`src/rtl/color_clock_pkg.sv`:
```
// Shared constants and helpers for the colour bar-graph clock.
package color_clock_pkg;

    localparam int X_W    = 10;
    localparam int Y_W    = 9;
    localparam int HOUR_W = 5;
    localparam int MIN_W  = 6;
    localparam int SEC_W  = 6;

    localparam logic [HOUR_W-1:0] HOURS_MAX = 5'd23;
    localparam logic [MIN_W-1:0]  MIN_MAX   = 6'd59;
    localparam logic [SEC_W-1:0]  SEC_MAX   = 6'd59;

    localparam logic [Y_W-1:0] BAND_MIN_Y = 9'd160;
    localparam logic [Y_W-1:0] BAND_SEC_Y = 9'd320;

    localparam logic [X_W-1:0] HOUR_SCALE = 10'd26;
    localparam logic [X_W-1:0] MS_SCALE   = 10'd10;

    typedef enum logic [1:0] {
        BAND_HOURS   = 2'd0,
        BAND_MINUTES = 2'd1,
        BAND_SECONDS = 2'd2
    } band_e;

    // Which horizontal band a line belongs to.
    function automatic band_e band_of(input logic [Y_W-1:0] y);
        if (y < BAND_MIN_Y) begin
            return BAND_HOURS;
        end else if (y < BAND_SEC_Y) begin
            return BAND_MINUTES;
        end else begin
            return BAND_SECONDS;
        end
    endfunction

endpackage

```
`src/rtl/time_of_day_counter.sv`:
```
// Prescaler plus hh:mm:ss counters with a validated time load.
module time_of_day_counter
    import color_clock_pkg::*;
#(
    parameter int unsigned CLK_HZ = 25000000
) (
    input  logic              clk,
    input  logic              rst_n,
    input  logic              set_en,
    input  logic [HOUR_W-1:0] set_hours,
    input  logic [MIN_W-1:0]  set_minutes,
    output logic              sec_tick,
    output logic [HOUR_W-1:0] hours,
    output logic [MIN_W-1:0]  minutes,
    output logic [SEC_W-1:0]  seconds
);

    localparam int PRE_W = (CLK_HZ > 1) ? $clog2(CLK_HZ) : 1;
    localparam logic [PRE_W-1:0] PRE_LAST = PRE_W'(CLK_HZ - 1);

    logic [PRE_W-1:0]  presc_q, presc_d;
    logic [HOUR_W-1:0] hours_q, hours_d;
    logic [MIN_W-1:0]  minutes_q, minutes_d;
    logic [SEC_W-1:0]  seconds_q, seconds_d;
    logic              tick_q, tick_d;
    logic              set_ok;

    // Next time: a valid load beats the terminal count, else count and carry.
    always_comb begin
        presc_d   = presc_q + 1'b1;
        hours_d   = hours_q;
        minutes_d = minutes_q;
        seconds_d = seconds_q;
        tick_d    = 1'b0;
        set_ok    = set_en && (set_hours <= HOURS_MAX) && (set_minutes <= MIN_MAX);
        if (set_ok) begin
            presc_d   = '0;
            hours_d   = set_hours;
            minutes_d = set_minutes;
            seconds_d = '0;
        end else if (presc_q == PRE_LAST) begin
            presc_d = '0;
            tick_d  = 1'b1;
            if (seconds_q == SEC_MAX) begin
                seconds_d = '0;
                if (minutes_q == MIN_MAX) begin
                    minutes_d = '0;
                    hours_d   = (hours_q == HOURS_MAX) ? '0 : hours_q + 1'b1;
                end else begin
                    minutes_d = minutes_q + 1'b1;
                end
            end else begin
                seconds_d = seconds_q + 1'b1;
            end
        end
    end

    // Time-of-day state registers.
    always_ff @(posedge clk or negedge rst_n) begin
        if (!rst_n) begin
            presc_q   <= '0;
            hours_q   <= '0;
            minutes_q <= '0;
            seconds_q <= '0;
            tick_q    <= 1'b0;
        end else begin
            presc_q   <= presc_d;
            hours_q   <= hours_d;
            minutes_q <= minutes_d;
            seconds_q <= seconds_d;
            tick_q    <= tick_d;
        end
    end

    assign sec_tick = tick_q;
    assign hours    = hours_q;
    assign minutes  = minutes_q;
    assign seconds  = seconds_q;

endmodule

```
`src/rtl/color_clock_render.sv`:
```
// Renders hours/minutes/seconds as three bar-graph bands and re-times sync.
module color_clock_render
    import color_clock_pkg::*;
#(
    parameter int unsigned CLK_HZ   = 25000000,
    parameter int unsigned H_ACTIVE = 640,
    parameter int unsigned V_ACTIVE = 480,
    parameter int unsigned COLOR_W  = 4
) (
    input  logic               clk,
    input  logic               rst_n,
    input  logic               h_sync_in,
    input  logic               v_sync_in,
    input  logic               onscreen_in,
    input  logic               set_en,
    input  logic [HOUR_W-1:0]  set_hours,
    input  logic [MIN_W-1:0]   set_minutes,
    output logic [COLOR_W-1:0] red,
    output logic [COLOR_W-1:0] green,
    output logic [COLOR_W-1:0] blue,
    output logic               h_sync_out,
    output logic               v_sync_out,
    output logic               sec_tick,
    output logic [HOUR_W-1:0]  hours,
    output logic [MIN_W-1:0]   minutes,
    output logic [SEC_W-1:0]   seconds
);

    localparam logic [X_W-1:0] X_LAST = X_W'(H_ACTIVE - 1);
    localparam logic [Y_W-1:0] Y_LAST = Y_W'(V_ACTIVE - 1);
    localparam logic [COLOR_W-1:0] DIM = COLOR_W'(1);

    logic [X_W-1:0]     x_q, x_d;
    logic [Y_W-1:0]     y_q, y_d;
    logic               on_q;
    logic               hs_q, vs_q;
    logic [COLOR_W-1:0] red_q, red_d, green_q, green_d, blue_q, blue_d;
    logic [X_W-1:0]     bar_len;

    time_of_day_counter #(
        .CLK_HZ(CLK_HZ)
    ) u_tod (
        .clk         (clk),
        .rst_n       (rst_n),
        .set_en      (set_en),
        .set_hours   (set_hours),
        .set_minutes (set_minutes),
        .sec_tick    (sec_tick),
        .hours       (hours),
        .minutes     (minutes),
        .seconds     (seconds)
    );

    // Pixel and line position, both saturating; vsync clear beats the line step.
    always_comb begin
        x_d = x_q;
        y_d = y_q;
        if (!onscreen_in) begin
            x_d = '0;
        end else if (x_q != X_LAST) begin
            x_d = x_q + 1'b1;
        end
        if (!v_sync_in) begin
            y_d = '0;
        end else if (on_q && !onscreen_in && (y_q != Y_LAST)) begin
            y_d = y_q + 1'b1;
        end
    end

    // Band select and bar compare for the pixel currently on the wire.
    always_comb begin
        red_d   = '0;
        green_d = '0;
        blue_d  = '0;
        bar_len = '0;
        if (onscreen_in) begin
            unique case (band_of(y_q))
                BAND_HOURS: begin
                    bar_len = X_W'(hours) * HOUR_SCALE;
                    red_d   = (x_q < bar_len) ? '1 : DIM;
                end
                BAND_MINUTES: begin
                    bar_len = X_W'(minutes) * MS_SCALE;
                    green_d = (x_q < bar_len) ? '1 : DIM;
                end
                default: begin
                    bar_len = X_W'(seconds) * MS_SCALE;
                    blue_d  = (x_q < bar_len) ? '1 : DIM;
                end
            endcase
        end
    end

    // Position, RGB and one-cycle sync delay registers.
    always_ff @(posedge clk or negedge rst_n) begin
        if (!rst_n) begin
            x_q     <= '0;
            y_q     <= '0;
            on_q    <= 1'b0;
            hs_q    <= 1'b1;
            vs_q    <= 1'b1;
            red_q   <= '0;
            green_q <= '0;
            blue_q  <= '0;
        end else begin
            x_q     <= x_d;
            y_q     <= y_d;
            on_q    <= onscreen_in;
            hs_q    <= h_sync_in;
            vs_q    <= v_sync_in;
            red_q   <= red_d;
            green_q <= green_d;
            blue_q  <= blue_d;
        end
    end

    assign red        = red_q;
    assign green      = green_q;
    assign blue       = blue_q;
    assign h_sync_out = hs_q;
    assign v_sync_out = vs_q;

endmodule

```
`config.mk`:
```
export PLATFORM = ihp-sg13g2
export DESIGN_NAME = color_clock_render
export DESIGN_NICKNAME = d
export VERILOG_FILES = /design/src/rtl/color_clock_pkg.sv /design/src/rtl/time_of_day_counter.sv /design/src/rtl/color_clock_render.sv
export SDC_FILE = /design/constraint.sdc
export NUM_CORES = 1
export LEC_CHECK = 0
export BUFFER_PORTS_ARGS = -buffer_cell sg13g2_buf_2
export CAP_MARGIN = 0
export CELL_PAD_IN_SITES_DETAIL_PLACEMENT = 1
export CELL_PAD_IN_SITES_GLOBAL_PLACEMENT = 2
export CORE_MARGIN = 20
export CORE_UTILIZATION = 37
export CTS_CLUSTER_SIZE = 8
export DETAILED_ROUTE_END_ITERATION = 6
export GPL_ROUTABILITY_DRIVEN = 1
export HOLD_SLACK_MARGIN = 0.1
export PLACE_DENSITY = 0.86
export RECOVER_POWER = 50
export SYNTH_ARGS = -nofsm -noshare
export SYNTH_HDL_FRONTEND = slang
export SYNTH_SLANG_ARGS = --single-unit
```
`constraint.sdc`:
```
create_clock -name clk -period 3.4 [get_ports clk]
set_input_delay 0.68 -clock clk [delete_from_list [all_inputs] [get_ports clk]]
set_output_delay 0.68 -clock clk [all_outputs]
set_load 0.005 [all_outputs]
```
== Word-level counts from Yosys, hierarchy flattened ==
Cells that the tools add are included.
Word-level totals
  register bits after elaboration: 77
  input bits: 17
  output and inout bits: 32
  logic and storage cells: 82
Operators by class
  add/subtract/negate cells: 6
  $mul: 3
  magnitude comparators: 7
  eq/ne operators: 9
  muxes and demuxes: 32
  reductions and logical operators: 12
Operators by type and width (number)
  $mux 25: 2
  $mux 6: 7
  $mux 4: 9
  $lt 10x10->1: 3
  $add 25x1->25 const B: 1
  $eq 25x25->1 const B: 1
  $mux 5: 5
  $mux 10: 2
  $mul 6x3->9 const B: 2
  $mux 9: 2
  $add 6x1->6 const B: 2
  $eq 6x6->1 const B: 2
  $add 10x1->10 const B: 1
  $ne 10x10->1 const B: 1
  $add 9x1->9 const B: 1
  $lt 9x8->1 const B: 1
  $lt 9x9->1 const B: 1
  $mul 5x4->9 const B: 1
  $ne 9x9->1 const B: 1
  $le 6x6->1 const B: 1
  $mux 2: 3
  $reduce_bool 2->1: 3
  $add 5x1->5 const B: 1
  $eq 5x5->1 const B: 1
  10 further kinds: 15

== Logic depth before layout (Yosys ltp) ==
Gate-level depths: netlist (run 1).
  depth in word-level cells: 8
  mapped depth: 10
  gate-level depth less buffers: 7

== Cells and area by module ==
A second synthesis (run 1) with hierarchy kept.
Second synthesis, totals
  cells, all modules: 584
  area, all modules: 8610.7 µm²
Modules (own cells, without submodules)
  time_of_day_counter: instances 1, cells each 261, area each 4339.9 µm², seq. area each 2106.5 µm²
  color_clock_render: instances 1, cells each 323, area each 4270.8 µm², seq. area each 1371.7 µm²

== Least setup slack after synthesis (run 1) ==
Ideal clock, no wire load.
  path kind: input -> register
  start point: input port onscreen_in
  end point: register y_q[7]
  setup time: 122 ps
  arrival: 1404 ps
  required time: 3278 ps
  slack: 1874 ps
  stages on the path: 8
  buffers on the path: 2
  cell sequence: nor2b_1 > and3_1 > buf_1 > and2_1 > buf_1 > nand3_1 > xor2_1 > nor2_1
Between the ends
  longest elaborated chain between the ends: 4
Ends and longest elaborated chain
  start, declared: line color_clock_render.sv:14  | input logic onscreen_in,
  $logic_not 1->1: line color_clock_render.sv:65  | end else if (on_q && !onscreen_in && (y_q != Y_LAST)) begin
  $logic_and 1x1->1 (2 in a row): line color_clock_render.sv:65
  $ne 2x1->1 (no source line)
  end signal, assigned: line color_clock_render.sv:107  | y_q <= y_d;
  end, declared: line color_clock_render.sv:34  | logic [Y_W-1:0] y_q, y_d;
No other way between the ends.
A chain may end at the register's enable or synchronous reset.

== Worst setup path in the final report (run 1) ==
  start point: register u_tod.presc_q[0]
  end point: register u_tod.minutes_q[4], in the netlist u_tod.minutes[4]
Between the ends
  longest elaborated chain between the ends: 3
Ends and longest elaborated chain
  start, declared: line time_of_day_counter.sv:21  | logic [PRE_W-1:0] presc_q, presc_d;
  start signal, assigned: line time_of_day_counter.sv:67  | presc_q <= presc_d;
  $eq 25x25->1: line time_of_day_counter.sv:41  | end else if (presc_q == PRE_LAST) begin
  $reduce_bool 2->1 (no source line)
  $reduce_and 2->1 (no source line)
  end signal, assigned: line time_of_day_counter.sv:69  | minutes_q <= minutes_d;
  end, declared: line time_of_day_counter.sv:23  | logic [MIN_W-1:0] minutes_q, minutes_d;
No other way between the ends.

==> results.txt, run 1 <==
Slew Limit Fails: 0
Syn Area/Cell: 14.7 um^2
DRT iter0 DRCs: 185
Tapcells: 0
Synth Cell Area: 8530 um^2
CP Launch Type: flop
Root buffer cell: buf_8
Fin. Hold Viols: 0
Final Critical Period: 1.78 ns
Final setup violating endpoints: 0
Max Cap Viol: 0
Final nets: 654
Crit share post-route: 0.525
VDD IR max: 4250 uV
Initial antenna violation count: 0
Die area: 36800 um^2
Pwr Density: 256 nW/um^2
Relative slew slack: 0.872
Clock skew: 0.00677 ns
Cts hold-fix bufs: 0
Core area: 22300 um^2
Slowest library cell on the worst path: nand3_1
Clk sinks: 71
RSZ-0062 raised after global routing: false
DRC: 0
Chip height: 192 um
Most used cell, CP: and3_2
DR pass1 iterations: 4
WP data required: 3.58 ns
Worst slew pin tran: 0.321 ns
Sequential share of the synthesized area: 0.408
Share of layout cells above drive strength 1: 0.0994
Critical path data arrival time: 1.96 ns
Cts bufs inserted: 17
Metal2 Routed Length: 10100 um
Gr usage total: 0.0652
Syn-to-layout area delta: 12.8%
First-pass GRT wire length: 27600 um
Synth unique cells: 33
Post-CTS setup buffers: 0
N_diodes: 0
Critical path's top delay family: simple AND/OR/NAND/NOR gates
Critical path's largest stage delay: 0.28 ns
Largest net degree at the start of global routing: 17
Routed vias/inst: 6.27
Metal4 WL: 231 um
Min-delay worst type: reg -> reg
Worst-path clk slew: 0.03 ns
Port Buffers: 48
Synthesized flop and latch total: 71
Run status: finished with violations
Post-synth net total: 597
Max-fanout violation count: 1
Total grt overflow: 0
Worst path cell trace: and4_1 > and3_2 > and3_2 > nand3_1 > buf_1 > or3_1 > o21ai_1 > mux2_1
CP endpoint kind: flop
Final ANT Viol Nets: 0
Total Power: 0.00246 W
Clock buffer depth: 2
Fmax: 560 MHz
Failing checks: fanout limit
CTS tree: done
Post-CTS resize count: 0
Number of top-level pins: 49
Setup TNS: 0 ns
Num rows: 39
Via Count: 4038
Syn Inst Count: 580
Last weighted congestion value of the routability-driven placer: 0.485
WL/cell: 26.9 um
Crit Path Max Fanout: 8
Length of routed Metal3 wiring: 7020 um
Static Leakage: 778 nW
Setup CP Type: reg -> reg
Post-Route WL: 17300 um
Final HPWL DP: 13600 um
Die W: 192 um
Vias in the first global route: 4236
Yosys Warn Count: 1
Initial Util: 0.383
# H-tree levels: 4
Buffers & Inverters on Critical Path: 1
Clk Latency, worst-skew pair: 0.30 ns
[synth_stat cells]
library cell	number	area (um^2)
nor4_2	1	21.8
nand3b_1	2	25.4
inv_1	29	158
nand2_1	45	327
nor3_1	8	72.6
a21o_1	7	88.9
or2_1	5	45.4
nand4_1	18	196
nand2b_1	17	154
and3_1	7	88.9
xor2_1	23	334
a221oi_1	13	189
buf_2	13	118
or4_1	3	43.5
nor2_1	67	486
nor2b_1	10	90.7
mux2_1	20	363
nand2_2	2	21.8
buf_4	2	29.0
a22oi_1	7	75.9
and2_1	25	227
dfrbpq_1	71	3480
buf_1	41	298
nor4_1	8	87.1
and4_1	6	87.1
or3_1	4	50.8
buf_8	1	23.6
o21ai_1	41	372
xnor2_1	33	479
nand3_1	16	145
a21oi_1	29	263
and3_2	2	25.4
nor3_2	4	65.3
[per-layer routing]
layer / vias up / GRT usage / share of wire
Metal2: 1852 / 0.172 / 0.58
Metal5: - / 0 / 0
Metal1: 2136 / - / -
Metal4: 0 / 0 / 0.013
Metal3: 50 / 0.0974 / 0.41
[stage by stage]
stage / area (um^2) / std cells / setup slack [ns] / hold WS [ns] / utilization
after floorplan: 8530 / 580 / 1.87 / 0.281 / -
after global placement: 8840 / 618 / 1.53 / 0.298 / 0.397
after detailed placement: 8840 / 618 / 1.50 / 0.308 / 0.397
after CTS: 9640 / 644 / 1.62 / 0.317 / 0.432
after global routing: 9620 / 644 / 1.48 / 0.347 / 0.432
final: 9620 / 644 / 1.62 / 0.316 / 0.432
[logic make-up after synthesis]
| kind of cell | synth area share |
|---|---|
| AND/OR/NAND/NOR | 0.265 |
| AO/OA/AOI/OAI | 0.116 |
| buffers and inverters | 0.0734 |
| flip-flops | 0.408 |
| XOR/XNOR | 0.0953 |
| multiplexers | 0.0425 |
[sequential cells by signal, summed over array words and instances, names as in the netlist]
signal          cells
u_tod.sec_tick      1
y_q                 9
u_tod.seconds       6
green               2
on_q                1
v_sync_out          1
h_sync_out          1
blue                2
red                 2
u_tod.hours         5
x_q                10
u_tod.minutes       6
u_tod.presc_q      25
[where the power goes]
group | switching, W | internal (W) | total, W
Combinational | 0.000144 | 0.000109 | 0.000253
Sequential | 0.0000279 | 0.00117 | 0.00120
Clock | 0.000299 | 0.000711 | 0.00101
[placed cells by master, fill, tap and decap left out, types with 16 or more instances in the layout]
cell / n
inv_1: 38
nor2_1: 67
and2_1: 25
buf_2: 38
buf_1: 57
nand2_1: 45
nand3_1: 16
o21ai_1: 41
dfrbpq_1: 71
xnor2_1: 33
mux2_1: 20
nand4_1: 18
nand2b_1: 17
a21oi_1: 29
buf_16: 16
xor2_1: 23
[worst paths after layout]
path | start | end | slack (ns) | cells past startpoint
worst max-delay path | u_tod.presc_q[0]$_DFF_PN0_ | u_tod.minutes[4]$_DFFE_PN0P_ | 1.62 | 8
worst min register to register | u_tod.presc_q[0]$_DFF_PN0_ | u_tod.presc_q[0]$_DFF_PN0_ | 0.32 | 1
max in group asynchronous | rst_n | x_q[5]$_DFFE_PN0P_ | 1.88 | 4
worst min-delay path | u_tod.presc_q[0]$_DFF_PN0_ | u_tod.presc_q[0]$_DFF_PN0_ | 0.32 | 1
min in group asynchronous | rst_n | u_tod.presc_q[12]$_DFF_PN0_ | 0.74 | 1
worst max register to register | u_tod.presc_q[0]$_DFF_PN0_ | u_tod.minutes[4]$_DFFE_PN0P_ | 1.62 | 8
[cell type report]
type                    count  area (um^2)
repair buffers             95          758
clock buffers              17          749
clock inverters             9         49.0
fillers                  1587        12700
inverters                  29          158
flip-flops and latches     71         3480
multi-input cells         423         4430
(Power assumes the default switching activity.)
==> run 2: changes to the inputs <==
CORE_UTILIZATION = 35   (was 37)
PLACE_DENSITY = 0.85   (was 0.86)
clock period = 1.6 ns   (was 3.4 ns; I/O delays follow)
==> run 2 against run 1 <==
Effect of this change: the flow still finishes with violations (fanout limit); non-clock buffer count rose by 25; clock skew is 0.0035 ns higher; routed wire length is 3.4% higher; die area rose by 4.5%; via count up 3.9%; fmax up 18%; largest power group unchanged; sequential share of layout area shrank 0.75 points; combinational power is 120% higher; clock power rose by 110%; power rose by 110%; critical endpoint is now red[2]$_DFF_PN0_.
==> results.txt, run 2 (synthesis gave the netlist of run 1 again) <==
Final ANT Viol Nets: 0
Fmax: 662 MHz
# H-tree levels: 4
Final HPWL DP: 14300 um
R2R Setup Slk: 0.09 ns
Run status: finished with violations
Last weighted congestion value of the routability-driven placer: 0.501
Num rows: 40
Most flop-heavy register: u_tod.presc_q
Worst Hold End: h_sync_out$_DFF_PN1_
Post-Place Cells: 638
Critical path's top delay family: compound AO/OA/AOI/OAI gates
Crit share post-route: 0.944
Most used cell, CP: a21oi_1
Post-Route WL: 17900 um
Seq pwr share: 0.485
Setup TNS: 0 ns
Dpl ws: 0.0504 ns
WHS Path Cells: 2
Clock skew: 0.0102 ns
Final Critical Period: 1.51 ns
WL/cell: 26.8 um
Worst slew pin tran: 0.283 ns
Number of flip-flops in the largest register: 25
Worst r2r dst: red[2]$_DFF_PN0_
Min-delay worst type: in -> reg
Slowest library cell on the worst path: dfrbpq_1
Share of layout cells above drive strength 1: 0.123
Routed vias/inst: 6.27
CTS tree: done
Sw Pwr: 0.00102 W
First-pass GRT wire length: 28600 um
Hold Crit Start: h_sync_in
Max Cap Viol: 0
Filler cells: 1676
Static Leakage: 840 nW
Chip height: 196 um
Die W: 196 um
Clk sinks: 71
Largest net degree at the start of global routing: 17
Worst path cell trace: inv_1 > xnor2_1 > a21oi_1 > mux2_1 > a21oi_1 > or4_1 > a221oi_1
DR pass1 iterations: 5
Comb pwr share: 0.106
Clk Latency, worst-skew pair: 0.31 ns
Final worst slack: 0.0890 ns
Root buffer cell: buf_8
RSZ-0062 raised after global routing: false
Port Buffers: 48
Setup CP Type: reg -> reg
Clock buffer depth: 2
Commonest non-fill, non-tap cells in the layout: buf_1 (71), nor2_1 (67), dfrbpq_1 (67)
VDD IR max: 17300 uV
Failing checks: fanout limit
Worst R2R Path Depth: 7
Reg-to-Reg Start: u_tod.hours[0]$_DFFE_PN0P_
Critical path's largest stage delay: 0.27 ns
Initial antenna violation count: 0
Final std cells w/o fill: 669
Vias in the first global route: 4363
DRC: 0
Relative slew slack: 0.887
Clock network power share: 0.409
Cts bufs inserted: 17
Pwr Density: 535 nW/um^2
Gr usage total: 0.0638
Sw Share: 0.193
DRT iter0 DRCs: 160
Largest regs: u_tod.presc_q: 25 flops, x_q: 10 flops, y_q: 9 flops
Core area: 23500 um^2
CP endpoint kind: flop
Fin. Hold Viols: 0
CP Launch Type: flop
Critical path data arrival time: 1.67 ns
Die area: 38500 um^2
Number of top-level pins: 49
Syn-to-layout area delta: 15.4%
Via Count: 4196
N_diodes: 0
Most common cell after layout, fill and taps aside: buf_1
Worst-path clk slew: 0.03 ns
WP data required: 1.76 ns
Final setup violating endpoints: 0
Internal: 0.00425 W
Crit Path Max Fanout: 7
Final nets: 679
Tapcells: 0
Initial Util: 0.363
Slew Limit Fails: 0
Buffers & Inverters on Critical Path: 1
Total grt overflow: 0
Max-fanout violation count: 1
-- run 2: changes by cell type in the layout (fill, tap and decap cells not counted), sizes merged --
cell  delta
buf     +25
-- run 2: worst max path at each step --
stage / from / end / slack (ns) / depth (start not counted)
after floorplan: u_tod.presc_q[0]$_DFF_PN0_ / u_tod.hours[2]$_DFFE_PN0P_ / 0.11 / 10
final: u_tod.hours[0]$_DFFE_PN0P_ / red[2]$_DFF_PN0_ / 0.09 / 7
after CTS: u_tod.presc_q[0]$_DFF_PN0_ / u_tod.presc_q[20]$_DFF_PN0_ / 0.04 / 8
after global placement: u_tod.presc_q[0]$_DFF_PN0_ / u_tod.presc_q[13]$_DFF_PN0_ / 0.12 / 8
after detailed placement: u_tod.presc_q[0]$_DFF_PN0_ / u_tod.presc_q[18]$_DFF_PN0_ / 0.05 / 8
after global routing: u_tod.presc_q[2]$_DFF_PN0_ / u_tod.presc_q[17]$_DFF_PN0_ / 0.02 / 8
-- run 2: per-stage QoR --
stage	hold slack, ns	instance area, um^2	total power (W)	util
after floorplan	0.281	8530	0.00293	-
after global routing	0.114	9840	0.00545	0.419
final	0.127	9840	0.00527	0.419
after global placement	0.290	9000	0.00309	0.383
after detailed placement	0.311	9000	0.00313	0.383
after CTS	0.108	9800	0.00530	0.417
-- run 2: power by group through the flow --
stage	Combinational, W	Clock, W	Sequential [W]
after floorplan	0.000399	0	0.00253
after global placement	0.000531	0	0.00256
after detailed placement	0.000558	0	0.00257
after CTS	0.000560	0.00219	0.00255
after global routing	0.000620	0.00227	0.00256
final	0.000558	0.00215	0.00255
-- run 2: per-layer routing --
metal   global-route usage  vias up  share of wire  wire length [um]
Metal5                   0        -              0                 0
Metal2               0.167     1940           0.56             10000
Metal1                   -     2187              -                 -
Metal4                   0        0          0.023               415
Metal3              0.0963       69           0.42              7490
-- run 2: timing repair --
item	CTS	global route
setup buffers	0	5
setup endpoints to repair	0	17
resized for setup	0	7
hold buffers	0	0
-- run 2: cell type report --
type,count,area [um^2],share of cell area
multi-input combinational,423,4430,0.451
sequential,71,3490,0.354
clock inverter,9,49.0,0.00498
clock buffer,17,749,0.0761
timing repair buffer,120,965,0.0981
inverter,29,158,0.0160
==> run 3: changes to the inputs <==
--- a/config.mk
+++ b/config.mk
@@ -15,4 +15,5 @@
 export DETAILED_ROUTE_END_ITERATION = 6
 export GPL_ROUTABILITY_DRIVEN = 1
+export GPL_TIMING_DRIVEN = 0
 export HOLD_SLACK_MARGIN = 0.1
 export PLACE_DENSITY = 0.85
==> constraint.sdc (replaced) <==
create_clock -name clk -period 1.6 [get_ports clk]
set_input_delay 0.24 -clock clk [delete_from_list [all_inputs] [get_ports clk]]
set_output_delay 0.24 -clock clk [all_outputs]
set_load 0.005 [all_outputs]
==> run 3 against run 2 <==
Effect of this change: the flow still finishes with violations (fanout limit); clock power hardly changed; global-route usage up 0.27 points; clock-buffer cell count unchanged; routed wire length grew 6.1%; largest cell class unchanged.
==> results.txt, run 3 (synthesis gave the netlist of run 1 again) <==
R2R Setup Slk: 0.009 ns
Worst R2R Path Depth: 10
Total grt overflow: 0
Clock network power share: 0.405
Length of routed Metal3 wiring: 7810 um
Die W: 196 um
Gr usage total: 0.0665
Run status: finished with violations
Num rows: 40
Slew Limit Fails: 0
Relative slew slack: 0.898
Largest regs: u_tod.presc_q: 25 flops, x_q: 10 flops, y_q: 9 flops
Final HPWL DP: 14600 um
Reg-to-Reg Start: u_tod.minutes[2]$_DFFE_PN0P_
CTS tree: done
N_diodes: 0
Initial antenna violation count: 0
Root buffer cell: buf_8
VDD IR max: 11200 uV
Tapcells: 0
Initial Util: 0.363
Last weighted congestion value of the routability-driven placer: 0.504
Commonest non-fill, non-tap cells in the layout: buf_1 (110), dfrbpq_1 (68), nor2_1 (65)
Final Critical Period: 1.59 ns
Max Cap Viol: 0
Worst slew pin tran: 0.255 ns
Vias in the first global route: 4526
CP endpoint kind: flop
Cts bufs inserted: 17
RSZ-0062 raised after global routing: true
Crit Path Max Fanout: 8
Final nets: 730
Number of top-level pins: 49
Crit share post-route: 0.995
Clk Latency, worst-skew pair: 0.30 ns
Largest net degree at the start of global routing: 17
Reg area: 3480 um^2
Worst-path clk slew: 0.03 ns
Fin util: 0.443
Internal: 0.00427 W
Worst r2r dst: green[2]$_DFF_PN0_
Min-delay worst type: in -> reg
Crit path launch: u_tod.minutes[2]$_DFFE_PN0P_
WP data required: 1.78 ns
Post-Route WL: 19000 um
Final setup violating endpoints: 0
Most common cell after layout, fill and taps aside: buf_1
DRC: 0
DR pass1 iterations: 4
Routed vias/inst: 6.17
Failing checks: fanout limit
DRT iter0 DRCs: 220
Most flop-heavy register: u_tod.presc_q
Fmax: 628 MHz
Critical path data arrival time: 1.77 ns
Die area: 38500 um^2
Hold WS: 0.143 ns
Number of flip-flops in the largest register: 25
Hold Crit Start: v_sync_in
WL/cell: 26.4 um
Metal4 WL: 279 um
Setup TNS: 0 ns
Clock buffer depth: 2
Max-fanout violation count: 1
First-pass GRT wire length: 29900 um
Pwr Density: 508 nW/um^2
Share of layout cells above drive strength 1: 0.131
Clock skew: 0.00779 ns
Static Leakage: 806 nW
Multi-input gate area: 4470 um^2
Via Count: 4439
Metal2 Routed Length: 10900 um
Comb pwr share: 0.118
Port Buffers: 48
CP Launch Type: flop
Syn-to-layout area delta: 22.2%
Core area: 23500 um^2
Clk sinks: 71
Sw Pwr: 0.00102 W
# H-tree levels: 4
Setup CP Type: reg -> reg
Sw Share: 0.193
Final ANT Viol Nets: 0
Seq pwr share: 0.477
Fin. Hold Viols: 0
Chip height: 196 um
Filler cells: 1680
CP Capture Point: green[2]$_DFF_PN0_
## run 3: cell types whose count changed in the layout (fill, tap and decap cells not counted), sizes merged
cell / change
dlygate4sd3: +7
buf: +44
## run 3: repair_timing
action | 4_1_cts | 5_1_grt
endpoints found under the setup margin | 25 | 26
setup buffers | 9 | 14
hold buffers | 7 | 0
pin swaps | 12 | 13
gates resized for setup | 17 | 19
hold endpoints to repair | 7 | 0
## run 3: power by group through the flow
stage               clock [W]  combinational (W)  sequential [W]
floorplan                   0           0.000399         0.00253
global placement            0           0.000555         0.00254
detailed placement          0           0.000603         0.00254
CTS                   0.00219           0.000633         0.00252
global route          0.00227           0.000689         0.00254
finish                0.00214           0.000626         0.00253
## run 3: final cells by class
cell class                      instances  area share
Clock buffer                           17      0.0719
Timing Repair Buffer                  118       0.101
Sequential cell                        71       0.334
Multi-Input combinational cell        423       0.429
Inverter                               29      0.0155
Buffer                                 53      0.0435
Clock inverter                          9     0.00470
## run 3: critical path: stages, from the launching register on
cell	delay, ns
dfrbpq_1	0.18
buf_1	0.13
buf_2	0.12
buf_2	0.12
nand2_1	0.08
xnor2_1	0.13
nor4_1	0.15
nor3_1	0.10
a221oi_1	0.20
nand4_1	0.13
and4_1	0.14
## run 3: per-layer routing
metal,GRT usage,up-vias,share of wire
Metal2,0.177,2082,0.57
Metal4,0.000115,0,0.015
Metal5,0,-,0
Metal3,0.0983,72,0.41
Metal1,-,2285,-
## run 3: through the flow
step,setup slack [ns],instance area [um^2],power (W),cells
after detailed placement,-0.286,9260,0.00314,668
after global routing,-0.0877,10400,0.00549,720
after global placement,-0.103,8960,0.00309,628
after floorplan,0.111,8530,0.00293,580
after CTS,0.00215,10300,0.00535,708
final,0.00873,10400,0.00530,720
## run 3: worst min path at each step
stage	end	depth (start not counted)	slack [ns]
2_1_floorplan	on_q$_DFF_PN0_	0	0.27
3_3_place_gp	u_tod.presc_q[0]$_DFF_PN0_	1	0.30
3_5_place_dp	u_tod.presc_q[0]$_DFF_PN0_	1	0.31
4_1_cts	y_q[0]$_DFFE_PN0P_	3	0.12
5_1_grt	u_tod.minutes[3]$_DFFE_PN0P_	2	0.12
6_report	y_q[5]$_DFFE_PN0P_	3	0.14
